The PDK used here is ASAP7 with modified .lib files: the timing, capacitance and power values were changed, while the .lef, .gds and wire RC files are unchanged. All results below are for the modified .lib, and differ from what the original PDK gives.

`config.mk`:
```
export PLATFORM = asap7
export DESIGN_NAME = operand_preproc_pipe
export DESIGN_NICKNAME = d
export VERILOG_FILES = /design/src/rtl/operand_preproc_pipe.sv
export SDC_FILE = /design/constraint.sdc
export NUM_CORES = 1
export LEC_CHECK = 0
export ABC_CLOCK_PERIOD_IN_PS = 710
export BUFFER_PORTS_ARGS = -buffer_cell BUFx4_ASAP7_75t_R
export CORE_MARGIN = 1.5
export CORE_UTILIZATION = 54
export CORNER = WC
export CTS_BUF_LIST = BUFx8_ASAP7_75t_R BUFx16f_ASAP7_75t_R
export DETAILED_ROUTE_END_ITERATION = 12
export GPL_TIMING_DRIVEN = 0
export PLACE_DENSITY = 0.88
export RECOVER_POWER = 100
export SYNTH_ARGS = -nofsm -noshare
export SYNTH_HDL_FRONTEND = slang
export SYNTH_SLANG_ARGS = --single-unit
export WC_NLDM_LIB_FILES = /design/modified/asap7sc7p5t_AO_RVT_SS_nldm_211120.lib /design/modified/asap7sc7p5t_INVBUF_RVT_SS_nldm_220122.lib /design/modified/asap7sc7p5t_OA_RVT_SS_nldm_211120.lib /design/modified/asap7sc7p5t_SIMPLE_RVT_SS_nldm_211120.lib /design/modified/asap7sc7p5t_SEQ_RVT_SS_nldm_220123.lib
```
`constraint.sdc`:
```
# times in ps, capacitances in fF
create_clock -name clk -period 710 [get_ports clk]
set_input_delay 71 -clock clk [delete_from_list [all_inputs] [get_ports clk]]
set_output_delay 71 -clock clk [all_outputs]
set_load 5 [all_outputs]
```
`src/rtl/operand_preproc_pipe.sv`:
```
// Purpose : operand preprocessor for the Booth-4/Wallace signed multiplier. It produces the
//           product sign, |A|, |B| and a zero-product flag, and presents them through a
//           registered valid/ready stage.
// Latency : 1 cycle from the accept edge to out_valid with results. 1 pair/cycle while out_ready=1.
// Backpressure: with PREPROC_SKID_EN defined, a two-entry skid buffer is used and in_ready is
//           registered. Otherwise there is a single stage and in_ready = out_ready | ~out_valid.
// Ports   : clk, rst (async, active-high); in_valid/in_ready, mode_signed, a_num, b_num on the
//           input side; out_valid/out_ready, a_mag, b_mag, sign, zero on the output side.
module operand_preproc_pipe #(
    parameter int WIDTH = 16
) (
    input  logic             clk,
    input  logic             rst,
    input  logic             in_valid,
    output logic             in_ready,
    input  logic             mode_signed,
    input  logic [WIDTH-1:0] a_num,
    input  logic [WIDTH-1:0] b_num,
    output logic             out_valid,
    input  logic             out_ready,
    output logic [WIDTH-1:0] a_mag,
    output logic [WIDTH-1:0] b_mag,
    output logic             sign,
    output logic             zero
);

    typedef struct packed {
        logic [WIDTH-1:0] a_mag;
        logic [WIDTH-1:0] b_mag;
        logic             sign;
        logic             zero;
    } res_t;

    // Combinational preprocessing of the pair currently on the inputs.
    logic a_neg, b_neg;
    res_t new_res;

    always_comb begin
        a_neg = mode_signed & a_num[WIDTH-1];
        b_neg = mode_signed & b_num[WIDTH-1];
        new_res = '0;
        // Negating the most-negative value wraps back to itself. Read as unsigned, that is the
        // correct magnitude.
        new_res.a_mag = a_neg ? ({WIDTH{1'b0}} - a_num) : a_num;
        new_res.b_mag = b_neg ? ({WIDTH{1'b0}} - b_num) : b_num;
        new_res.zero  = (a_num == '0) | (b_num == '0);
        new_res.sign  = (a_neg ^ b_neg) & ~new_res.zero;
    end

    res_t main_q, main_d;
    logic out_valid_q;
    logic accept;

`ifdef PREPROC_SKID_EN
    typedef enum logic [1:0] {S_EMPTY, S_HALF, S_FULL} state_t;

    state_t state_q, state_d;
    res_t   skid_q, skid_d;
    logic   in_ready_q;

    assign accept = in_valid & in_ready_q;

    always_comb begin
        state_d = state_q;
        main_d  = main_q;
        skid_d  = skid_q;
        case (state_q)
            S_EMPTY: begin
                if (accept) begin
                    main_d  = new_res;
                    state_d = S_HALF;
                end
            end
            S_HALF: begin
                if (accept && out_ready) begin
                    main_d = new_res;
                end else if (accept) begin
                    skid_d  = new_res;
                    state_d = S_FULL;
                end else if (out_ready) begin
                    state_d = S_EMPTY;
                end
            end
            S_FULL: begin
                // in_ready is low here, so draining only promotes the skid entry.
                if (out_ready) begin
                    main_d  = skid_q;
                    state_d = S_HALF;
                end
            end
            default: state_d = S_EMPTY;
        endcase
    end

    // The handshake outputs are registered from the next state. This keeps every output a
    // flop and removes any combinational path from out_ready to in_ready.
    always_ff @(posedge clk or posedge rst) begin
        if (rst) begin
            state_q     <= S_EMPTY;
            main_q      <= '0;
            skid_q      <= '0;
            out_valid_q <= 1'b0;
            in_ready_q  <= 1'b1;
        end else begin
            state_q     <= state_d;
            main_q      <= main_d;
            skid_q      <= skid_d;
            out_valid_q <= (state_d != S_EMPTY);
            in_ready_q  <= (state_d != S_FULL);
        end
    end

    assign in_ready = in_ready_q;
`else
    logic out_valid_d;

    assign in_ready = out_ready | ~out_valid_q;
    assign accept   = in_valid & in_ready;

    always_comb begin
        main_d      = accept ? new_res : main_q;
        out_valid_d = accept | (out_valid_q & ~out_ready);
    end

    always_ff @(posedge clk or posedge rst) begin
        if (rst) begin
            main_q      <= '0;
            out_valid_q <= 1'b0;
        end else begin
            main_q      <= main_d;
            out_valid_q <= out_valid_d;
        end
    end
`endif

    assign out_valid = out_valid_q;
    assign a_mag     = main_q.a_mag;
    assign b_mag     = main_q.b_mag;
    assign sign      = main_q.sign;
    assign zero      = main_q.zero;

endmodule

```
`asap7_excerpts/config.mk`:
```
# Some lines of asap7/config.mk
# A value set with ?= is a default, which the design's own settings replace.
export DONT_USE_CELLS          = *x1p*_ASAP7* *xp*_ASAP7*
export DONT_USE_CELLS          += SDF* ICG*
export IO_PLACER_H             ?= M4
export IO_PLACER_V             ?= M5
export MIN_ROUTING_LAYER       ?= M2
export MIN_CLK_ROUTING_LAYER   ?= M4
export MAX_ROUTING_LAYER       ?= M7
```
`asap7_excerpts/tech.lef`:
```
# Some lines of asap7/lef/asap7_tech_1x_201209.lef
LAYER M1
  TYPE ROUTING ;
  DIRECTION VERTICAL ;
  PITCH 0.036 ;
  WIDTH 0.018 ;
END M1
LAYER M2
  TYPE ROUTING ;
  DIRECTION HORIZONTAL ;
  WIDTH 0.018 ;
  PITCH 0.045 0.036 ;
END M2
LAYER M3
  TYPE ROUTING ;
  DIRECTION VERTICAL ;
  PITCH 0.036 ;
  WIDTH 0.018 ;
END M3
LAYER M4
  TYPE ROUTING ;
  DIRECTION HORIZONTAL ;
  PITCH 0.048 ;
  WIDTH 0.024 ;
END M4
LAYER M5
  TYPE ROUTING ;
  DIRECTION VERTICAL ;
  PITCH 0.048 ;
  WIDTH 0.024 ;
END M5
LAYER M6
  TYPE ROUTING ;
  DIRECTION HORIZONTAL ;
  PITCH 0.064 ;
  WIDTH 0.032 ;
END M6
LAYER M7
  TYPE ROUTING ;
  DIRECTION VERTICAL ;
  PITCH 0.064 ;
  WIDTH 0.032 ;
  TYPE ROUTING ;
  DIRECTION VERTICAL ;
END M7
# Some lines of asap7/lef/asap7sc7p5t_28_R_1x_220121a.lef
SITE asap7sc7p5t
  CLASS CORE ;
  SIZE 0.054 BY 0.270 ;
END asap7sc7p5t
```
`asap7_excerpts/setRC.tcl`:
```
# Some lines of asap7/setRC.tcl
# kohm/um and fF/um, for estimates until the routed wires are extracted.
set_layer_rc -layer M2 -resistance 4.62311E-02 -capacitance 1.84542E-01
set_layer_rc -layer M3 -resistance 3.63251E-02 -capacitance 1.53955E-01
set_layer_rc -layer M4 -resistance 2.03083E-02 -capacitance 1.89434E-01
set_layer_rc -layer M5 -resistance 1.93005E-02 -capacitance 1.71593E-01
set_layer_rc -layer M6 -resistance 1.18619E-02 -capacitance 1.76146E-01
set_layer_rc -layer M7 -resistance 1.25311E-02 -capacitance 1.47030E-01
set_wire_rc -signal -resistance 3.23151E-02 -capacitance 1.73323E-01
set_wire_rc -clock -resistance 5.13971E-02 -capacitance 1.44549E-01
```
`asap7_excerpts/modified/cells.lib`:
```
/* Modified .lib (not the original ASAP7 values) */
/* An excerpt, not the whole library; the values are the modified ones that the flow read. It holds,
   for a selection of cell families, the type with the most instances after synthesis (run 1). It
   also covers part of the worst setup path after synthesis (run 1). Delay tables are given for some
   arcs of that path, cut to the rows and columns near its slews and loads. Of an arc's conditions,
   only those that set its delay on the path are kept. Further tables are examples, with their first
   few index points only. Units and nominal conditions, the same in each file, are given once.
   Everything else is left out. */
/* /design/modified/asap7sc7p5t_AO_RVT_SS_nldm_211120.lib (modified) */
library (asap7sc7p5t_AO_RVT_SS_nldm_211120) {
  delay_model : table_lookup;
  capacitive_load_unit (1,ff);
  leakage_power_unit : "1pW";
  time_unit : "1ps";
  voltage_unit : "1V";
  nom_voltage : 0.63;
  lu_table_template (delay_template_7x7_x1) {
    variable_1 : input_net_transition;
    variable_2 : total_output_net_capacitance;
  }
  cell (AO32x1_ASAP7_75t_R) {
    area : 0.11664;
    pin (Y) {
      direction : output;
      function : "(A1 * A2 * A3) + (B1 * B2)";
      timing () {
        related_pin : "A1";
        timing_sense : positive_unate;
        timing_type : combinational;
        when : "(A2 * A3 * B1 * !B2)";
        cell_fall (delay_template_7x7_x1) {
          index_1 ("40, 80, 160");
          index_2 ("0.72, 1.44");
          values ( \
            "80.7251, 89.3334", \
            "94.526, 103.454", \
            "113.926, 123.471" \
          );
        }
      }
    }
    pin (A1) {
      direction : input;
      capacitance : 0.485657;
      rise_capacitance : 0.48267;
      fall_capacitance : 0.485657;
    }
    pin (A2) {
      direction : input;
      capacitance : 0.398168;
      rise_capacitance : 0.398168;
      fall_capacitance : 0.395379;
    }
    pin (A3) {
      direction : input;
      capacitance : 0.4484;
      rise_capacitance : 0.4484;
      fall_capacitance : 0.444427;
    }
    pin (B1) {
      direction : input;
      capacitance : 0.432008;
      rise_capacitance : 0.432008;
      fall_capacitance : 0.431763;
    }
    pin (B2) {
      direction : input;
      capacitance : 0.388018;
      rise_capacitance : 0.388018;
      fall_capacitance : 0.38366;
    }
  }
  cell (AOI211x1_ASAP7_75t_R) {
    area : 0.17496;
    leakage_power () {
      value : 1119.99;
    }
    pin (Y) {
      direction : output;
      function : "(!A1 * !B * !C) + (!A2 * !B * !C)";
    }
    pin (A1) {
      direction : input;
      capacitance : 0.79116;
      rise_capacitance : 0.788459;
      fall_capacitance : 0.79116;
    }
    pin (A2) {
      direction : input;
      capacitance : 0.876576;
      rise_capacitance : 0.866695;
      fall_capacitance : 0.876576;
    }
    pin (B) {
      direction : input;
      capacitance : 0.852921;
      rise_capacitance : 0.843837;
      fall_capacitance : 0.852921;
    }
    pin (C) {
      direction : input;
      capacitance : 0.940585;
      rise_capacitance : 0.940585;
      fall_capacitance : 0.93762;
    }
  }
}
/* /design/modified/asap7sc7p5t_INVBUF_RVT_SS_nldm_220122.lib (modified) */
library (asap7sc7p5t_INVBUF_RVT_SS_nldm_211120) {
  lu_table_template (delay_template_7x7_x1) {
    variable_1 : input_net_transition;
    variable_2 : total_output_net_capacitance;
  }
  cell (BUFx2_ASAP7_75t_R) {
    area : 0.0729;
    leakage_power () {
      value : 1093.82;
    }
    pin (Y) {
      direction : output;
      function : "A";
    }
    pin (A) {
      direction : input;
      capacitance : 0.602735;
      rise_capacitance : 0.602735;
      fall_capacitance : 0.602586;
    }
  }
  cell (BUFx3_ASAP7_75t_R) {
    area : 0.08748;
    pin (Y) {
      direction : output;
      function : "A";
      timing () {
        related_pin : "A";
        timing_sense : positive_unate;
        timing_type : combinational;
        cell_fall (delay_template_7x7_x1) {
          index_1 ("20, 40");
          index_2 ("1.44, 2.88, 5.76");
          values ( \
            "48.1382, 53.5621, 62.6086", \
            "59.2627, 64.6453, 73.7259" \
          );
        }
      }
    }
    pin (A) {
      direction : input;
      capacitance : 0.699371;
      rise_capacitance : 0.699311;
      fall_capacitance : 0.699371;
    }
  }
  cell (BUFx6f_ASAP7_75t_R) {
    area : 0.1458;
    pin (Y) {
      direction : output;
      function : "A";
      timing () {
        related_pin : "A";
        timing_sense : positive_unate;
        timing_type : combinational;
        cell_fall (delay_template_7x7_x1) {
          index_1 ("20, 40, 80");
          index_2 ("5.76, 11.52");
          values ( \
            "51.508, 60.541", \
            "62.5539, 71.5395", \
            "79.1749, 88.6966" \
          );
        }
      }
    }
    pin (A) {
      direction : input;
      capacitance : 1.3319;
      rise_capacitance : 1.3319;
      fall_capacitance : 1.33044;
    }
  }
  cell (INVx1_ASAP7_75t_R) {
    area : 0.04374;
    leakage_power () {
      value : 452.581;
    }
    pin (Y) {
      direction : output;
      function : "!A";
      timing () {
        related_pin : "A";
        timing_sense : negative_unate;
        timing_type : combinational;
        cell_rise (delay_template_7x7_x1) {
          index_1 ("5, 10");
          index_2 ("0.72, 1.44, 2.88");
          values ( \
            "13.6124, 20.0339, 32.7138", \
            "16.0365, 22.5024, 35.1968" \
          );
        }
      }
    }
    pin (A) {
      direction : input;
      capacitance : 0.613492;
      rise_capacitance : 0.613492;
      fall_capacitance : 0.612799;
    }
  }
}
/* /design/modified/asap7sc7p5t_OA_RVT_SS_nldm_211120.lib (modified) */
library (asap7sc7p5t_OA_RVT_SS_nldm_211120) {
  lu_table_template (delay_template_7x7_x1) {
    variable_1 : input_net_transition;
    variable_2 : total_output_net_capacitance;
  }
  power_lut_template (power_template_7x7_x1) {
    variable_1 : input_transition_time;
    variable_2 : total_output_net_capacitance;
  }
  cell (OA21x2_ASAP7_75t_R) {
    area : 0.10206;
    leakage_power () {
      value : 2745.25;
    }
    pin (Y) {
      direction : output;
      function : "(A1 * B) + (A2 * B)";
      timing () {
        related_pin : "A1";
        timing_sense : positive_unate;
        timing_type : combinational;
        cell_rise (delay_template_7x7_x1) {
          index_1 ("5, 10, 20");
          index_2 ("1.44, 2.88");
          values ( \
            "40.4644, 48.2393", \
            "42.5161, 50.3017", \
            "47.1421, 54.8907" \
          );
        }
      }
      internal_power () {
        related_pin : "B";
        when : "(!A1 * A2)";
        rise_power (power_template_7x7_x1) {
          index_1 ("5, 10, 20");
          index_2 ("1.44, 2.88");
          values ( \
            "0.0743332, 0.0775985", \
            "0.0732931, 0.0764435", \
            "0.0715365, 0.0743893" \
          );
        }
      }
    }
    pin (A1) {
      direction : input;
      capacitance : 0.661776;
      rise_capacitance : 0.655747;
      fall_capacitance : 0.661776;
    }
    pin (A2) {
      direction : input;
      capacitance : 0.700372;
      rise_capacitance : 0.700372;
      fall_capacitance : 0.699367;
    }
    pin (B) {
      direction : input;
      capacitance : 0.685774;
      rise_capacitance : 0.685774;
      fall_capacitance : 0.677956;
    }
  }
}
/* /design/modified/asap7sc7p5t_SIMPLE_RVT_SS_nldm_211120.lib (modified) */
library (asap7sc7p5t_SIMPLE_RVT_SS_nldm_211120) {
  lu_table_template (delay_template_7x7_x1) {
    variable_1 : input_net_transition;
    variable_2 : total_output_net_capacitance;
  }
  power_lut_template (power_template_7x7_x1) {
    variable_1 : input_transition_time;
    variable_2 : total_output_net_capacitance;
  }
  cell (AND3x1_ASAP7_75t_R) {
    area : 0.08748;
    leakage_power () {
      value : 1266.55;
    }
    pin (Y) {
      direction : output;
      function : "(A * B * C)";
      timing () {
        related_pin : "A";
        timing_sense : positive_unate;
        timing_type : combinational;
        cell_rise (delay_template_7x7_x1) {
          index_1 ("5, 10, 20");
          index_2 ("0.72, 1.44, 2.88");
          values ( \
            "37.2174, 43.9878, 55.7335", \
            "38.6223, 45.3528, 57.132", \
            "41.8425, 48.5928, 60.3637" \
          );
        }
      }
    }
    pin (A) {
      direction : input;
      capacitance : 0.548668;
      rise_capacitance : 0.547046;
      fall_capacitance : 0.548668;
    }
    pin (B) {
      direction : input;
      capacitance : 0.511133;
      rise_capacitance : 0.511133;
      fall_capacitance : 0.501984;
    }
    pin (C) {
      direction : input;
      capacitance : 0.510343;
      rise_capacitance : 0.510343;
      fall_capacitance : 0.499426;
    }
  }
  cell (NAND2x1_ASAP7_75t_R) {
    area : 0.08748;
    leakage_power () {
      value : 1050.5;
    }
    pin (Y) {
      direction : output;
      function : "(!A) + (!B)";
      timing () {
        related_pin : "A";
        timing_sense : negative_unate;
        timing_type : combinational;
        cell_rise (delay_template_7x7_x1) {
          index_1 ("5, 10");
          index_2 ("0.72, 1.44, 2.88");
          values ( \
            "17.3606, 22.8654, 33.6431", \
            "19.2676, 24.8196, 35.6421" \
          );
        }
      }
    }
    pin (A) {
      direction : input;
      capacitance : 1.08213;
      rise_capacitance : 1.08213;
      fall_capacitance : 1.04413;
    }
    pin (B) {
      direction : input;
      capacitance : 1.0816;
      rise_capacitance : 1.08149;
      fall_capacitance : 1.0816;
    }
  }
  cell (NOR2x1_ASAP7_75t_R) {
    area : 0.08748;
    leakage_power () {
      value : 770.942;
    }
    pin (Y) {
      direction : output;
      function : "(!A * !B)";
      timing () {
        related_pin : "A";
        timing_sense : negative_unate;
        timing_type : combinational;
        cell_rise (delay_template_7x7_x1) {
          index_1 ("5, 10, 20");
          index_2 ("0.72, 1.44");
          values ( \
            "17.4309, 23.2435", \
            "19.471, 25.3267", \
            "23.0027, 28.9023" \
          );
        }
      }
    }
    pin (A) {
      direction : input;
      capacitance : 1.01542;
      rise_capacitance : 0.986139;
      fall_capacitance : 1.01542;
    }
    pin (B) {
      direction : input;
      capacitance : 1.03211;
      rise_capacitance : 1.03211;
      fall_capacitance : 1.03025;
    }
  }
  cell (OR3x1_ASAP7_75t_R) {
    area : 0.08748;
    leakage_power () {
      value : 973.409;
    }
    pin (Y) {
      direction : output;
      function : "(A) + (B) + (C)";
    }
    pin (A) {
      direction : input;
      capacitance : 0.543687;
      rise_capacitance : 0.543687;
      fall_capacitance : 0.542955;
    }
    pin (B) {
      direction : input;
      capacitance : 0.505794;
      rise_capacitance : 0.499266;
      fall_capacitance : 0.505794;
    }
    pin (C) {
      direction : input;
      capacitance : 0.50631;
      rise_capacitance : 0.497465;
      fall_capacitance : 0.50631;
    }
  }
  cell (OR4x1_ASAP7_75t_R) {
    area : 0.10206;
    pin (Y) {
      direction : output;
      function : "(A) + (B) + (C) + (D)";
      timing () {
        related_pin : "B";
        timing_sense : positive_unate;
        timing_type : combinational;
        cell_fall (delay_template_7x7_x1) {
          index_1 ("20, 40");
          index_2 ("2.88, 5.76");
          values ( \
            "137.325, 168.921", \
            "144.909, 176.546" \
          );
        }
      }
      timing () {
        related_pin : "D";
        timing_sense : positive_unate;
        timing_type : combinational;
        cell_fall (delay_template_7x7_x1) {
          index_1 ("5, 10");
          index_2 ("0.72, 1.44, 2.88");
          values ( \
            "107.507, 119.407, 138.559", \
            "109.45, 121.375, 140.461" \
          );
        }
      }
    }
    pin (A) {
      direction : input;
      capacitance : 0.548448;
      rise_capacitance : 0.548448;
      fall_capacitance : 0.545658;
    }
    pin (B) {
      direction : input;
      capacitance : 0.504781;
      rise_capacitance : 0.498446;
      fall_capacitance : 0.504781;
    }
    pin (C) {
      direction : input;
      capacitance : 0.500794;
      rise_capacitance : 0.492968;
      fall_capacitance : 0.500794;
    }
    pin (D) {
      direction : input;
      capacitance : 0.519697;
      rise_capacitance : 0.510138;
      fall_capacitance : 0.519697;
    }
  }
  cell (TIEHIx1_ASAP7_75t_R) {
    area : 0.04374;
    leakage_power () {
      value : 1.08338;
    }
    pin (H) {
      direction : output;
      function : "1";
    }
  }
  cell (XOR2x2_ASAP7_75t_R) {
    area : 0.16038;
    leakage_power () {
      value : 3028.21;
    }
    pin (Y) {
      direction : output;
      function : "(A * !B) + (!A * B)";
      timing () {
        related_pin : "A";
        timing_sense : positive_unate;
        timing_type : combinational;
        when : "!B";
        cell_rise (delay_template_7x7_x1) {
          index_1 ("5, 10, 20");
          index_2 ("1.44, 2.88, 5.76");
          values ( \
            "48.5949, 57.5769, 73.0529", \
            "50.7377, 59.7005, 75.1655", \
            "54.4288, 63.3914, 78.8314" \
          );
        }
      }
      internal_power () {
        related_pin : "B";
        when : "!A";
        rise_power (power_template_7x7_x1) {
          index_1 ("5, 10");
          index_2 ("1.44, 2.88, 5.76");
          values ( \
            "0.114272, 0.117767, 0.121695", \
            "0.11357, 0.116925, 0.120885" \
          );
        }
      }
    }
    pin (A) {
      direction : input;
      capacitance : 1.10143;
      rise_capacitance : 1.01856;
      fall_capacitance : 1.10143;
    }
    pin (B) {
      direction : input;
      capacitance : 1.1715;
      rise_capacitance : 1.1715;
      fall_capacitance : 1.1611;
    }
  }
}
/* /design/modified/asap7sc7p5t_SEQ_RVT_SS_nldm_220123.lib (modified) */
library (asap7sc7p5t_SEQ_RVT_SS_nldm_220123) {
  lu_table_template (delay_template_7x7) {
    variable_1 : input_net_transition;
    variable_2 : total_output_net_capacitance;
  }
  power_lut_template (passive_power_template_7x1) {
    variable_1 : input_transition_time;
  }
  cell (DFFASRHQNx1_ASAP7_75t_R) {
    area : 0.37908;
    leakage_power () {
      value : 3483.82;
    }
    pin (QN) {
      direction : output;
      function : "IQN";
      timing () {
        related_pin : "CLK";
        timing_sense : non_unate;
        timing_type : rising_edge;
        cell_rise (delay_template_7x7) {
          index_1 ("5, 10");
          index_2 ("0.72, 1.44, 2.88");
          values ( \
            "108.592, 120.3, 139.715", \
            "111.244, 122.974, 142.383" \
          );
        }
      }
    }
    pin (CLK) {
      direction : input;
      capacitance : 0.520778;
      rise_capacitance : 0.520778;
      fall_capacitance : 0.520075;
      internal_power () {
        when : "(!D * !RESETN * !SETN * !QN)";
        rise_power (passive_power_template_7x1) {
          index_1 ("5, 10, 20");
          values ( \
            "0.152833, 0.151701, 0.149908" \
          );
        }
      }
    }
    pin (D) {
      direction : input;
      capacitance : 0.633373;
      rise_capacitance : 0.633373;
      fall_capacitance : 0.626032;
    }
    pin (RESETN) {
      direction : input;
      capacitance : 0.84483;
      rise_capacitance : 0.84483;
      fall_capacitance : 0.841279;
    }
    pin (SETN) {
      direction : input;
      capacitance : 1.23169;
      rise_capacitance : 1.23169;
      fall_capacitance : 1.23108;
    }
    ff (IQN,IQNN) {
      clear : "!SETN";
      clocked_on : "CLK";
      next_state : "!D";
      preset : "!RESETN";
    }
  }
}
```
(results with the modified .lib)
Yosys cells after proc, flatten, opt, wreduce, memory -nomap -nowiden:

Cells that the tools add are included.

* reductions and logical operators: 2
* bitwise operators: 12
* $add $sub $neg: 2
* mux-type cells: 2

Operators with widths (count)
* logical NOT 16 bit: 2
* 2-to-1 mux 16 bit: 2
* subtractor 1 x 16 -> 16 bit (first input constant): 2
* bitwise AND 1 bit: 5
* inverter 1 bit: 3
* OR 1 bit: 3
* XOR 1 bit: 1

* register bits: 35
* output and inout bits: 36
* logic and storage cells: 23
* input port bits: 37

Depth between registers and ports, before layout:

Gate-level depths: netlist (run 1).

* word-level depth: 4
* depth in mapped cells: 6
* gate-level depth less buffers: 4

Worst setup path before layout (run 1):

Ideal clock, no wire load.

* path kind: input-to-reg
* start point: input port b_num[2]
* end point: register main_q (netlist bit sign)
* library setup time: 18.5 ps
* path buffers: 2
* setup slack: 34.7 ps
* stages: 6
* data required time: 691.5 ps
* data arrival time: 656.8 ps
* path through: OR4x1 BUFx6f OR4x1 OR3x1 AO32x1 BUFx3

* word-level cells in the longest chain between the ends: 4

RTL lines
* from (decl): RTL line 18 `input logic [WIDTH-1:0] b_num,`
* logical NOT 16 bit: RTL line 46 `new_res.zero = (a_num == '0) | (b_num == '0);`
* OR 1 bit: RTL line 46
* inverter 1 bit: RTL line 47 `new_res.sign = (a_neg ^ b_neg) & ~new_res.zero;`
* bitwise AND 1 bit: RTL line 47
* to (signal assigned): RTL line 130 `main_q <= main_d;`
* to (decl): RTL line 50 `res_t main_q, main_d;`

Every way passes these cells.
A chain may end at the register's enable or synchronous reset.

Worst setup path after layout (run 1):

* start point: input port a_num[2]
* end point: register main_q (netlist bit a_mag[14])

* word-level cells in the longest chain between the ends: 2

RTL lines
* from (decl): RTL line 17 `input logic [WIDTH-1:0] a_num,`
* subtractor 1 x 16 -> 16 bit: RTL line 44 `new_res.a_mag = a_neg ? ({WIDTH{1'b0}} - a_num) : a_num;`
* 2-to-1 mux 16 bit: RTL line 44

Every way passes these cells.

The excerpt's cells in the synthesized netlist (run 1):

Cells by type
* INVx1: count 37, area 1.618 sq um
* DFFASRHQNx1: count 35, area 13.268 sq um
* OA21x2: count 32, area 3.266 sq um
* OR3x1: count 19, area 1.662 sq um
* NAND2x1: count 18, area 1.575 sq um
* AND3x1: count 17, area 1.487 sq um
* XOR2x2: count 14, area 2.245 sq um
* BUFx2: count 13, area 0.948 sq um
* OR4x1: count 11, area 1.123 sq um
* AOI211x1: count 8, area 1.400 sq um
* BUFx3: count 3, area 0.262 sq um
* BUFx6f: count 1, area 0.146 sq um
* AO32x1: count 1, area 0.117 sq um
* NOR2x1: count 1, area 0.087 sq um
* TIEHIx1: count 1, area 0.044 sq um
* other types (15): count 47, area 5.686 sq um
* all cells: count 258, area 34.934 sq um

Worst setup path after synthesis (run 1), arc by arc:

Ideal clock, no wire load.

* path kind: input-to-reg
* arrival at the input port: 71.0 ps

Arcs
* OR4x1: timing arc D->Y, edge in and out fall->fall, input slew 0.0 ps, fanout 1, load capacitance 1.33 fF, arc delay 115.6 ps
* BUFx6f: timing arc A->Y, edge in and out fall->fall, input slew 54.7 ps, fanout 10, load capacitance 6.72 fF, arc delay 70.2 ps
* OR4x1: timing arc B->Y, edge in and out fall->fall, input slew 32.0 ps, fanout 4, load capacitance 3.18 fF, arc delay 145.2 ps
* OR3x1: timing arc C->Y, edge in and out fall->fall, input slew 89.2 ps, fanout 2, load capacitance 1.42 fF, arc delay 118.0 ps
* AO32x1: timing arc A1->Y, edge in and out fall->fall, input slew 51.9 ps, fanout 1, load capacitance 0.70 fF, arc delay 84.6 ps
* BUFx3: timing arc A->Y, edge in and out fall->fall, input slew 32.8 ps, fanout 1, load capacitance 0.63 fF, arc delay 52.2 ps

* data arrival time: 656.8 ps
* data required time: 691.5 ps
* setup slack: 34.7 ps

(results with the modified .lib)
==> reports/qor.log, run 1 <==
INFO  run_status     result_of_the_run=finished with violations
INFO  run_status     failing_checks=slew limit
INFO  clocking       clock_path_buffers=2
INFO  sta            finalMaxSlewViolations=18
INFO  pwr            clockPowerShare=30.3%
INFO  floorplanning  die_y=11.04um
INFO  logic_synthesis synth_seq_area_share=37.98%
INFO  setup_path     criticalPathCategory=in2reg
INFO  sta            finalSetupViolations=0
INFO  sta            fmax=1461MHz
INFO  clocking       cts_hold_buf=1
INFO  cells_and_area final_design_area_no_fill=46.71squm
INFO  detailed_routing drc=0
INFO  global_routing grt_overflow_total=0
INFO  placement      placed_area=45.75squm
INFO  logic_synthesis post_synth_inst_count=258
INFO  clocking       clock_pin_slew_on_the_worst_setup_and_hold_paths=39ps
INFO  floorplanning  io_pins=73
INFO  clocking       htree_num_levels=2
INFO  detailed_routing route.layer.m2.wl=299um
INFO  detailed_routing first_iter_violations=64
INFO  logic_synthesis synthesis.yosys.warnings=1
INFO  setup_path     timing.critical_path.required=773ps
INFO  logic_synthesis yosys_register_bits=35
INFO  setup_path     worstRegToRegCells=4
INFO  logic_synthesis asyncSetResetFlopFracSynth=100.0%
INFO  floorplanning  initial_core_util=55.83%
INFO  global_routing global_route.usage.total=7.702%
INFO  sta            rsz_0062_raised_after_global_routing=no
INFO  global_routing first_global_vias=2,624
INFO  logic_synthesis synth.area.top_cells=DFFASRHQNx1_ASAP7_75t_R, OA21x2_ASAP7_75t_R, XOR2x2_ASAP7_75t_R, OR3x1_ASAP7_75t_R, INVx1_ASAP7_75t_R
INFO  detailed_routing num_vias=2,759
INFO  logic_synthesis synthesis.area_per_instance=0.1354squm
INFO  cells_and_area mostFrequentLayoutCells=BUFx4_ASAP7_75t_R, INVx1_ASAP7_75t_R, DFFASRHQNx1_ASAP7_75t_R, TIEHIx1_ASAP7_75t_R, OA21x2_ASAP7_75t_R
INFO  detailed_routing detail_route.first_pass.iterations=2
INFO  floorplanning  dieArea=121.9squm
INFO  setup_path     critical_path.max_fanout=10
INFO  detailed_routing wirelength_routed=772um
INFO  pwr            switching_share_of_total_power=41.41%
INFO  cells_and_area design.final.nets=410
INFO  cells_and_area post_route_cells_drive_above_1_share=45.19%
INFO  placement      place.port_buffers=72
INFO  setup_path     timing.critical_path.arrival=748ps
INFO  cells_and_area utilization=74.65%
INFO  worst_hold_path hold_end=out_valid
INFO  worst_hold_path holdPathStages=3
INFO  global_routing first_pass_grt_wire_length=1.235mm
INFO  cells_and_area antennaDiodeCount=0
INFO  setup_path     setup.worst_path.end_class=flop
INFO  detailed_routing postRouteAntennaNets=0
INFO  floorplanning  coreArea=62.58squm
INFO  sta            slew_headroom=-7.783%
INFO  flow_run       max-cap-violations=0
INFO  pwr            power_per_cell_area=2995nW/um^2
INFO  sta            worst_hold_slack=17.95ps
INFO  cells_and_area area_delta_synth_final=33.72%
INFO  worst_hold_path min-delay-path-class=in2reg
INFO  cells_and_area regArea=13.27squm
INFO  floorplanning  floorplan.die.width=11.04um
INFO  pwr            register_share_of_total_power=28.0%
INFO  setup_path     r2r_slack=50ps
INFO  clocking       cts-resized-gates=0
INFO  logic_synthesis synth_top_flop_cell=DFFASRHQNx1_ASAP7_75t_R
INFO  logic_synthesis yosysTopAreaCellShare=37.98%
INFO  detailed_routing drt-wirelength-per-cell=1.787um
INFO  setup_path     cp-start-kind=input port
INFO  logic_synthesis synth_largest_area_cell=DFFASRHQNx1_ASAP7_75t_R
INFO  floorplanning  rows=29
INFO  sta            finalCritPeriodShare=96.43%
INFO  pwr            vdd.ir_drop.worst=1.003mV
INFO  global_routing grt_max_degree=20
INFO  sta            tightestPinTransition=344.9ps
INFO  clocking       post-cts-setup-buffers=0
INFO  placement      detailed_place_hpwl=617.6um
INFO  worst_hold_path worst_hold_startpoint=in_valid
INFO  logic_synthesis netlist-cell-type-count=30
INFO  cells_and_area multiInputGateArea=18.65squm
INFO  clocking       clk-insertion-delay-late=117ps
INFO  sta            finalClockSkew=5.509ps
INFO  pwr            cellInternalPower=0.00008160W
INFO  sta            layout_setup_ws=25.37ps
INFO  cells_and_area most_frequent_standard_cell_in_the_layout_excluding_fill_and_tap_cells=BUFx4_ASAP7_75t_R
INFO  detailed_routing m3_length=356um
INFO  detailed_routing wl_m4=62um
INFO  placement      place.gp.congestion=0.5334
INFO  placement      placement.setup.worst_slack=-56.28ps
INFO  detailed_routing vias_per_cell=6.387
INFO  pwr            total_leakage_power=359.6nW
INFO  setup_path     startpoint_of_the_lowest_slack_register_to_register_path=out_valid
INFO  logic_synthesis mappedNetlistArea=34.93squm
INFO  pwr            power_switching=0.00005793W
INFO  setup_path     reg2reg_to=b_mag[11]
INFO  sta            period_needed=684.6ps
INFO  clocking       clock_tree_from_tritoncts=done
INFO  pwr            power.combinational.fraction=41.8%
INFO  clocking       cts_sinks=35
INFO  clocking       clock-root-buffer=BUFx8_ASAP7_75t_R
INFO  clocking       cts_inserted_buffers=5
INFO  cells_and_area fillCellCount=335
INFO  sta            finalHoldViolations=0
==> stage by stage <==
step / std cells / setup TNS (ps) / power, W
floorplan: 292 / 0 / 0.00007609
global placement: 422 / -150.4 / 0.00009789
CTS: 432 / 0 / 0.0001409
finish: 432 / 0 / 0.0001399
global route: 432 / 0 / 0.0001450
detailed placement: 423 / -212.9 / 0.00009884
==> area by class of cell <==
cell class                      instances  area share (%)
Buffer                                 17           2.684
Tie cell                               35           3.277
Clock inverter                          2          0.3433
Multi-Input combinational cell        168           39.92
Inverter                               37           3.464
Sequential cell                        35           28.40
Tap cell                               58           3.620
Clock buffer                            6           2.247
Timing Repair Buffer                   74           16.04
==> state kept, by name, summed over array words and instances (netlist names) <==
name and count:
sign 1, a_mag 16, out_valid 1, b_mag 16, zero 1
==> how the worst max path moves through the flow <==
stage	endpoint	start
finish	a_mag[14]	a_num[2]
floorplan	sign	b_num[2]
detailed placement	sign	b_num[2]
CTS	b_mag[11]	out_valid
global route	a_mag[14]	a_num[2]
global placement	sign	b_num[2]
==> logic make-up (layout without fill, tap and decap cells) <==
| group | count (synthesis) | count (layout) | synth area share, % |
|---|---|---|---|
| AO/OA/AOI/OAI | 65 | 65 | 23.46 |
| XOR/XNOR | 16 | 16 | 7.346 |
| buffers and inverters | 54 | 136 | 8.514 |
| flip-flops | 35 | 35 | 37.98 |
| other | 1 | 35 | 0.1252 |
| AND/OR/NAND/NOR | 87 | 87 | 22.58 |
==> routing by layer <==
metal | up-vias | GRT usage (%) | part of all wire [%]
M1 | 1068 | - | -
M3 | 173 | 14.71 | 46
M4 | 44 | 2.351 | 8.0
M7 | - | 0 | 0
M2 | 1474 | 17.22 | 39
M6 | 0 | 0 | 0
M5 | 0 | 3.509 | 6.7
==> worst max-delay path, stage by stage <==
cell and delay (ps):
BUFx4_ASAP7_75t_R 61, OR4x1_ASAP7_75t_R 117, BUFx2_ASAP7_75t_R 92, OR3x1_ASAP7_75t_R 139
BUFx2_ASAP7_75t_R 124, OA211x2_ASAP7_75t_R 98, AOI221x1_ASAP7_75t_R 43
==> power groups by stage <==
stage / Sequential, W / Combinational, W / Clock [W]
final: 0.0000391 / 0.0000585 / 0.0000423
after global routing: 0.0000395 / 0.0000610 / 0.0000444
after CTS: 0.0000391 / 0.0000592 / 0.0000425
after detailed placement: 0.0000399 / 0.0000589 / 0
after global placement: 0.0000399 / 0.0000580 / 0
after floorplan: 0.0000395 / 0.0000366 / 0
==> cells in the mapped netlist (2+ instances only) <==
cell type                count
AND2x2_ASAP7_75t_R           6
AND3x1_ASAP7_75t_R          17
AND4x1_ASAP7_75t_R           4
AO21x1_ASAP7_75t_R           2
AOI211x1_ASAP7_75t_R         8
AOI21x1_ASAP7_75t_R          2
BUFx2_ASAP7_75t_R           13
BUFx3_ASAP7_75t_R            3
DFFASRHQNx1_ASAP7_75t_R     35
INVx1_ASAP7_75t_R           37
NAND2x1_ASAP7_75t_R         18
OA21x2_ASAP7_75t_R          32
OA31x2_ASAP7_75t_R           5
OAI21x1_ASAP7_75t_R         10
OR2x2_ASAP7_75t_R            9
OR3x1_ASAP7_75t_R           19
OR4x1_ASAP7_75t_R           11
XNOR2x2_ASAP7_75t_R          2
XOR2x2_ASAP7_75t_R          14
No activity file was read; power rests on OpenSTA's default activity.
==> run 2: changes to the inputs <==
==> constraint.sdc (replaced) <==
# times in ps, capacitances in fF
create_clock -name clk -period 710 [get_ports clk]
set_input_delay 142 -clock clk [delete_from_list [all_inputs] [get_ports clk]]
set_output_delay 142 -clock clk [all_outputs]
set_load 5 [all_outputs]
(results with the modified .lib)
==> run 2 against run 1 <==
- the run still ends with slew limit unresolved
- register-to-register slack better by 2 ps
- global-route usage about the same
- setup slack worse by 5.6 ps
- routed wire length down 0.52%
- count of clock-buffer cells in the layout fell by 1
- via count is 1.4% higher
- power decreased by 4.0%
- critical path depth did not move
- clock power shrank 13%
- first-iteration DRC count rose by 7.8%
- die area unchanged
- highest routed layer unchanged
==> reports/qor.log, run 2 (synthesized netlist as in run 1, its figures left out) <==
INFO  global_routing grt_max_degree=20
INFO  placement      place.gp.congestion=0.5331
INFO  setup_path     timing.critical_path.required=769ps
INFO  floorplanning  rows=29
INFO  cells_and_area area_delta_synth_final=33.64%
INFO  pwr            vdd.ir_drop.worst=0.9727mV
INFO  placement      detailed_place_hpwl=622.2um
INFO  global_routing global_route.usage.total=7.746%
INFO  cells_and_area design.final.nets=410
INFO  clocking       clock_pin_slew_on_the_worst_setup_and_hold_paths=37ps
INFO  setup_path     r2r_slack=52ps
INFO  run_status     result_of_the_run=finished with violations
INFO  detailed_routing first_iter_violations=69
INFO  setup_path     timing.critical_path.arrival=750ps
INFO  global_routing first_global_vias=2,681
INFO  setup_path     critPathSlowestCell=OR3x1_ASAP7_75t_R
INFO  clocking       post-cts-setup-buffers=1
INFO  detailed_routing postRouteAntennaNets=0
INFO  floorplanning  die_y=11.04um
INFO  cells_and_area antennaDiodeCount=0
INFO  setup_path     worstPathCellList=BUFx4, OR4x1, BUFx3, OR3x1, BUFx6f, OA211x2, AOI221x1
INFO  setup_path     startpoint_of_the_lowest_slack_register_to_register_path=out_valid
INFO  pwr            power_per_cell_area=2877nW/um^2
INFO  clocking       clock_path_buffers=2
INFO  setup_path     reg2reg_to=b_mag[11]
INFO  sta            finalHoldViolations=0
INFO  detailed_routing detail_route.first_pass.iterations=2
INFO  clocking       cts_inserted_buffers=5
INFO  worst_hold_path min-delay-path-class=in2reg
INFO  setup_path     critical-path-max-stage-delay=133ps
INFO  global_routing first_pass_grt_wire_length=1.254mm
INFO  clocking       cts-resized-gates=0
INFO  floorplanning  initial_core_util=55.83%
INFO  pwr            total_leakage_power=360.9nW
INFO  setup_path     worstRegToRegCells=4
INFO  floorplanning  io_pins=73
INFO  setup_path     cp-start-kind=input port
INFO  cells_and_area utilization=74.60%
INFO  setup_path     critPathTopFamily=simple AND/OR/NAND/NOR gates
INFO  detailed_routing vias_per_cell=6.477
INFO  sta            tightestPinTransition=345.6ps
INFO  run_status     failing_checks=slew limit
INFO  worst_hold_path hold_end=out_valid
INFO  clocking       cts_sinks=35
INFO  floorplanning  coreArea=62.58squm
INFO  setup_path     critical_path.max_fanout=10
INFO  clocking       htree_num_levels=2
INFO  placement      place.port_buffers=72
INFO  floorplanning  dieArea=121.9squm
INFO  flow_run       max-cap-violations=0
INFO  detailed_routing num_vias=2,798
INFO  clocking       cts_hold_buf=0
INFO  cells_and_area mostFrequentLayoutCells=BUFx4_ASAP7_75t_R, INVx1_ASAP7_75t_R, DFFASRHQNx1_ASAP7_75t_R, TIEHIx1_ASAP7_75t_R, OA21x2_ASAP7_75t_R
INFO  cells_and_area post_route_cells_drive_above_1_share=44.65%
INFO  worst_hold_path worst_hold_startpoint=in_valid
INFO  setup_path     critical_path.n_buffers_inverters=3
INFO  clocking       clock_tree_from_tritoncts=done
INFO  detailed_routing drc=0
INFO  sta            finalClockSkew=5.561ps
INFO  sta            period_needed=690.2ps
INFO  floorplanning  floorplan.die.width=11.04um
INFO  sta            slew_headroom=-7.991%
INFO  setup_path     criticalPathCategory=in2reg
INFO  worst_hold_path holdPathStages=3
INFO  sta            fmax=1449MHz
INFO  placement      placed_area=45.78squm
INFO  global_routing grt_overflow_total=0
INFO  cells_and_area most_frequent_standard_cell_in_the_layout_excluding_fill_and_tap_cells=BUFx4_ASAP7_75t_R
INFO  clocking       clk-insertion-delay-late=115ps
INFO  detailed_routing drt-wirelength-per-cell=1.778um
INFO  sta            rsz_0062_raised_after_global_routing=no
INFO  sta            finalMaxSlewViolations=18
INFO  clocking       clock-root-buffer=BUFx8_ASAP7_75t_R
INFO  sta            layout_setup_ws=19.76ps
INFO  cells_and_area final_design_area_no_fill=46.69squm
INFO  sta            finalCritPeriodShare=97.22%
INFO  placement      placement.setup.worst_slack=-130.4ps
INFO  detailed_routing wirelength_routed=768um
INFO  sta            finalSetupViolations=0
INFO  setup_path     setup.worst_path.end_class=flop
## run 2: report_power, final
| group | total, W | internal (W) | switching (W) |
|---|---|---|---|
| clock | 0.0000369 | 0.0000190 | 0.0000179 |
| combinational | 0.0000582 | 0.0000239 | 0.0000341 |
| sequential | 0.0000392 | 0.0000350 | 0.00000416 |
| total | 0.000134 | 0.0000778 | 0.0000561 |
## run 2: layer usage
layer  GRT usage [%]  vias to the layer above  wire length, um
M2             16.30                     1514              276
M6                 0                        0                0
M5             2.969                        0               45
M7                 0                        -                0
M1                 -                     1068                -
M4             2.580                       45               68
M3             15.89                      171              378
## run 2: metrics by stage
step	cells	total power (W)	setup TNS (ps)	hold WS, ps
final	432	0.0001343	0	91.20
after global routing	432	0.0001393	0	88.63
after CTS	432	0.0001358	0	66.62
after detailed placement	423	0.00009887	-720.1	138.9
after global placement	422	0.00009787	-666.9	128.2
after floorplan	292	0.00007609	-36.26	124.0
## run 2: area by class of cell
class,count,area (sq um)
Clock buffer,5,0.8748
Clock inverter,3,0.1604
Tie cell,35,1.531
Inverter,37,1.618
Fill cell,345,15.89
Tap cell,58,1.691
Timing Repair Buffer,74,7.494
Multi-Input combinational cell,168,18.65
Sequential cell,35,13.27
Buffer,17,1.400
## run 2: worst max-delay path by stage
stage              from   endpoint  depth (start not counted)
4_1_cts        a_num[2]  a_mag[14]                          7
3_3_place_gp   b_num[2]       sign                          7
2_1_floorplan  b_num[2]       sign                          6
6_report       a_num[2]  a_mag[14]                          7
3_5_place_dp   b_num[2]       sign                          7
5_1_grt        a_num[2]  a_mag[14]                          7
## run 2: worst min-delay path: stages
cell and delay, ps:
BUFx4_ASAP7_75t_R 59, INVx1_ASAP7_75t_R 26, NAND2x1_ASAP7_75t_R 18
==> run 3: changes to the inputs <==
--- a/config.mk
+++ b/config.mk
@@ -5,10 +5,10 @@
 export SDC_FILE = /design/constraint.sdc
 export NUM_CORES = 1
 export LEC_CHECK = 0
-export ABC_CLOCK_PERIOD_IN_PS = 710
+export ABC_AREA = 1
 export BUFFER_PORTS_ARGS = -buffer_cell BUFx4_ASAP7_75t_R
 export CORE_MARGIN = 1.5
-export CORE_UTILIZATION = 54
+export CORE_UTILIZATION = 55
 export CORNER = WC
 export CTS_BUF_LIST = BUFx8_ASAP7_75t_R BUFx16f_ASAP7_75t_R
 export DETAILED_ROUTE_END_ITERATION = 12
(results with the modified .lib)
==> run 3 against run 2 <==
- the run still ends with slew limit unresolved
- worst hold slack improved by 11 ps
- count of clock-buffer cells in the layout increased by 1
- final area increased by 11%
- global-route usage decreased by 0.12 points
- power increased by 6.1%
==> reports/qor.log, run 3 <==
INFO  clocking       post-cts-setup-buffers=0
INFO  clocking       cts_inserted_buffers=5
INFO  clocking       clock-root-buffer=BUFx8_ASAP7_75t_R
INFO  global_routing grt_max_degree=19
INFO  logic_synthesis yosys_register_bits=35
INFO  setup_path     critical_path.n_buffers_inverters=3
INFO  sta            layout_setup_ws=86.09ps
INFO  setup_path     cp-start-kind=flop
INFO  pwr            vdd.ir_drop.worst=1.106mV
INFO  logic_synthesis synth_top_flop_cell=DFFASRHQNx1_ASAP7_75t_R
INFO  logic_synthesis mappedNetlistArea=40.14squm
INFO  clocking       clock_tree_from_tritoncts=done
INFO  placement      place.detailed.instances=487
INFO  clocking       clock_pin_slew_on_the_worst_setup_and_hold_paths=38ps
INFO  logic_synthesis synth.area.top_cells=DFFASRHQNx1_ASAP7_75t_R, OAI21x1_ASAP7_75t_R, NAND2x1_ASAP7_75t_R, NOR2x1_ASAP7_75t_R, INVx1_ASAP7_75t_R
INFO  cells_and_area mostFrequentLayoutCells=BUFx4_ASAP7_75t_R, INVx1_ASAP7_75t_R, NAND2x1_ASAP7_75t_R
INFO  flow_run       max-cap-violations=0
INFO  sta            finalCritPeriodShare=87.87%
INFO  detailed_routing wl_m4=76um
INFO  pwr            power_per_cell_area=2755nW/um^2
INFO  sta            rsz_0062_raised_after_global_routing=no
INFO  logic_synthesis post-synth-top-count-cell=INVx1_ASAP7_75t_R
INFO  logic_synthesis synth_seq_area_share=33.05%
INFO  cells_and_area most_frequent_standard_cell_in_the_layout_excluding_fill_and_tap_cells=BUFx4_ASAP7_75t_R
INFO  clocking       cts-resized-gates=0
INFO  logic_synthesis netlist_top_cells_count=INVx1_ASAP7_75t_R, NAND2x1_ASAP7_75t_R, OAI21x1_ASAP7_75t_R, NOR2x1_ASAP7_75t_R, DFFASRHQNx1_ASAP7_75t_R
INFO  detailed_routing drc=0
INFO  sta            finalClockSkew=5.722ps
INFO  global_routing first_global_vias=2,809
INFO  clocking       cts_sinks=35
INFO  setup_path     timing.critical_path.arrival=691ps
INFO  sta            finalMaxSlewViolations=19
INFO  detailed_routing drt-wirelength-per-cell=1.613um
INFO  sta            fmax=1603MHz
INFO  floorplanning  initial_core_util=56.56%
INFO  sta            setup-tns-final=0ps
INFO  clocking       clock_path_buffers=2
INFO  placement      placement.setup.worst_slack=104.7ps
INFO  floorplanning  coreArea=70.96squm
INFO  global_routing global_route.usage.total=7.631%
INFO  sta            finalHoldViolations=0
INFO  global_routing first_pass_grt_wire_length=1.345mm
INFO  cells_and_area design.final.nets=469
INFO  setup_path     critical-path-max-stage-delay=141ps
INFO  run_status     result_of_the_run=finished with violations
INFO  clocking       clk-insertion-delay-late=115ps
INFO  detailed_routing first_iter_violations=26
INFO  placement      place.gp.congestion=0.5405
INFO  global_routing grt_overflow_total=0
INFO  floorplanning  io_pins=73
INFO  detailed_routing highest-signal-layer=M5
INFO  setup_path     path_common_cell=BUFx2_ASAP7_75t_R
INFO  sta            period_needed=623.9ps
INFO  setup_path     critical_path.max_fanout=10
INFO  detailed_routing m3_length=370um
INFO  setup_path     criticalPathCategory=reg2reg
INFO  setup_path     timing.critical_path.required=777ps
INFO  sta            finalSetupViolations=0
INFO  detailed_routing num_vias=2,889
INFO  cells_and_area area_delta_synth_final=28.80%
INFO  setup_path     worstPathCellList=NOR2x1, INVx1, AND2x4, BUFx2, BUFx2, NAND2x1, OAI22x1
INFO  cells_and_area layoutNonFillerInstCount=494
INFO  run_status     failing_checks=slew limit
INFO  floorplanning  rows=31
INFO  logic_synthesis post_synth_inst_count=318
INFO  detailed_routing detail_route.first_pass.iterations=4
INFO  detailed_routing route.layer.m2.wl=301um
INFO  clocking       cts_hold_buf=0
INFO  sta            tightestPinTransition=363.4ps
INFO  detailed_routing wirelength_routed=797um
INFO  logic_synthesis synthesis.area_per_instance=0.1262squm
INFO  detailed_routing vias_per_cell=5.848
INFO  floorplanning  dieArea=133.2squm
INFO  cells_and_area fillCellCount=407
INFO  pwr            total_leakage_power=403.1nW
INFO  floorplanning  die_y=11.54um
INFO  logic_synthesis synth_largest_area_cell=DFFASRHQNx1_ASAP7_75t_R
INFO  setup_path     critPathSlowestCell=DFFASRHQNx1_ASAP7_75t_R
INFO  logic_synthesis asyncSetResetFlopFracSynth=100.0%
INFO  setup_path     critPathTopFamily=buffers and inverters
INFO  cells_and_area post_route_cells_drive_above_1_share=31.02%
INFO  placement      place.port_buffers=72
INFO  worst_hold_path min-delay-path-class=in2reg
INFO  logic_synthesis netlist-cell-type-count=32
INFO  logic_synthesis synthesis.yosys.warnings=1
INFO  floorplanning  floorplan.die.width=11.54um
INFO  clocking       htree_num_levels=2
INFO  setup_path     setup.worst_path.end_class=flop
INFO  logic_synthesis yosysTopAreaCellShare=33.05%
INFO  sta            slew_headroom=-13.57%
INFO  detailed_routing postRouteAntennaNets=0
INFO  placement      detailed_place_hpwl=673.8um
INFO  cells_and_area antennaDiodeCount=0
-- run 3: changes by cell type in the layout (fill, tap and decap cells not counted), sizes merged, moves of 11 or more --
| cell | previous run | this run |
|---|---|---|
| OA21 | 32 | 7 |
| NAND2 | 18 | 53 |
| OR4 | 11 | 0 |
| NOR2 | 1 | 40 |
| OAI21 | 10 | 41 |
| OR3 | 19 | 3 |
| INV | 40 | 60 |
-- run 3: area by class of cell --
type	instances	area (sq um)	area share, %
well taps	62	1.808	3.497
inverters	59	2.785	5.386
multi-input cells	214	22.39	43.32
flip-flops and latches	35	13.27	25.66
clock inverters	1	0.07290	0.1410
tie cells	35	1.531	2.961
repair buffers	73	7.421	14.35
clock buffers	6	1.050	2.030
plain buffers	9	1.371	2.651
-- run 3: worst reg2reg max path, stage delays in order (launching register included) --
cell	delay, ps
DFFASRHQNx1_ASAP7_75t_R	141
NOR2x1_ASAP7_75t_R	43
INVx1_ASAP7_75t_R	52
AND2x4_ASAP7_75t_R	46
BUFx2_ASAP7_75t_R	85
BUFx2_ASAP7_75t_R	130
NAND2x1_ASAP7_75t_R	40
OAI22x1_ASAP7_75t_R	39
-- run 3: through the flow --
stage | hold slack [ps] | power, W | utilization [%] | instance area [sq um]
global placement | 126.9 | 0.0001032 | 71.56 | 50.78
detailed placement | 128.4 | 0.0001044 | 71.93 | 51.04
finish | 102.1 | 0.0001424 | 72.86 | 51.70
floorplan | 123.3 | 0.00008087 | - | 41.63
CTS | 67.15 | 0.0001446 | 73.52 | 52.17
global route | 101.5 | 0.0001482 | 72.86 | 51.70
-- run 3: cells by family (layout without fill, tap and decap cells) --
group,Yosys count,after routing,share of synthesized area (%)
other,1,35,0.1090
buffers and inverters,68,148,11.04
AND/OR/NAND/NOR,134,134,32.00
flip-flops,35,35,33.05
XOR/XNOR,13,13,5.231
AO/OA/AOI/OAI,67,67,18.56
-- run 3: final timing paths --
check | to | start | depth (start not counted) | slack, ps
max | b_mag[15] | out_valid | 7 | 86
min | b_mag[15] | b_num[14] | 3 | 102
max reg2reg | b_mag[15] | out_valid | 7 | 86
min reg2reg | b_mag[3] | b_mag[3] | 1 | 127
max in group asynchronous | a_mag[15] | rst | 3 | 278
min in group asynchronous | a_mag[4] | rst | 2 | 128
-- run 3: layer usage --
layer  global-route usage (%)  vias to the layer above
M4                      2.645                       45
M2                      16.73                     1533
M6                          0                        0
M7                          0                        -
M3                      14.87                      142
M5                      3.037                        0
M1                          -                     1169
-- run 3: power breakdown --
part / total, W / switching (W) / leakage [nW] / internal [W]
Combinational: 0.0000656 / 0.0000414 / 320 / 0.0000239
Clock: 0.0000399 / 0.0000175 / 12.2 / 0.0000224
Sequential: 0.0000369 / 0.00000403 / 70.9 / 0.0000328
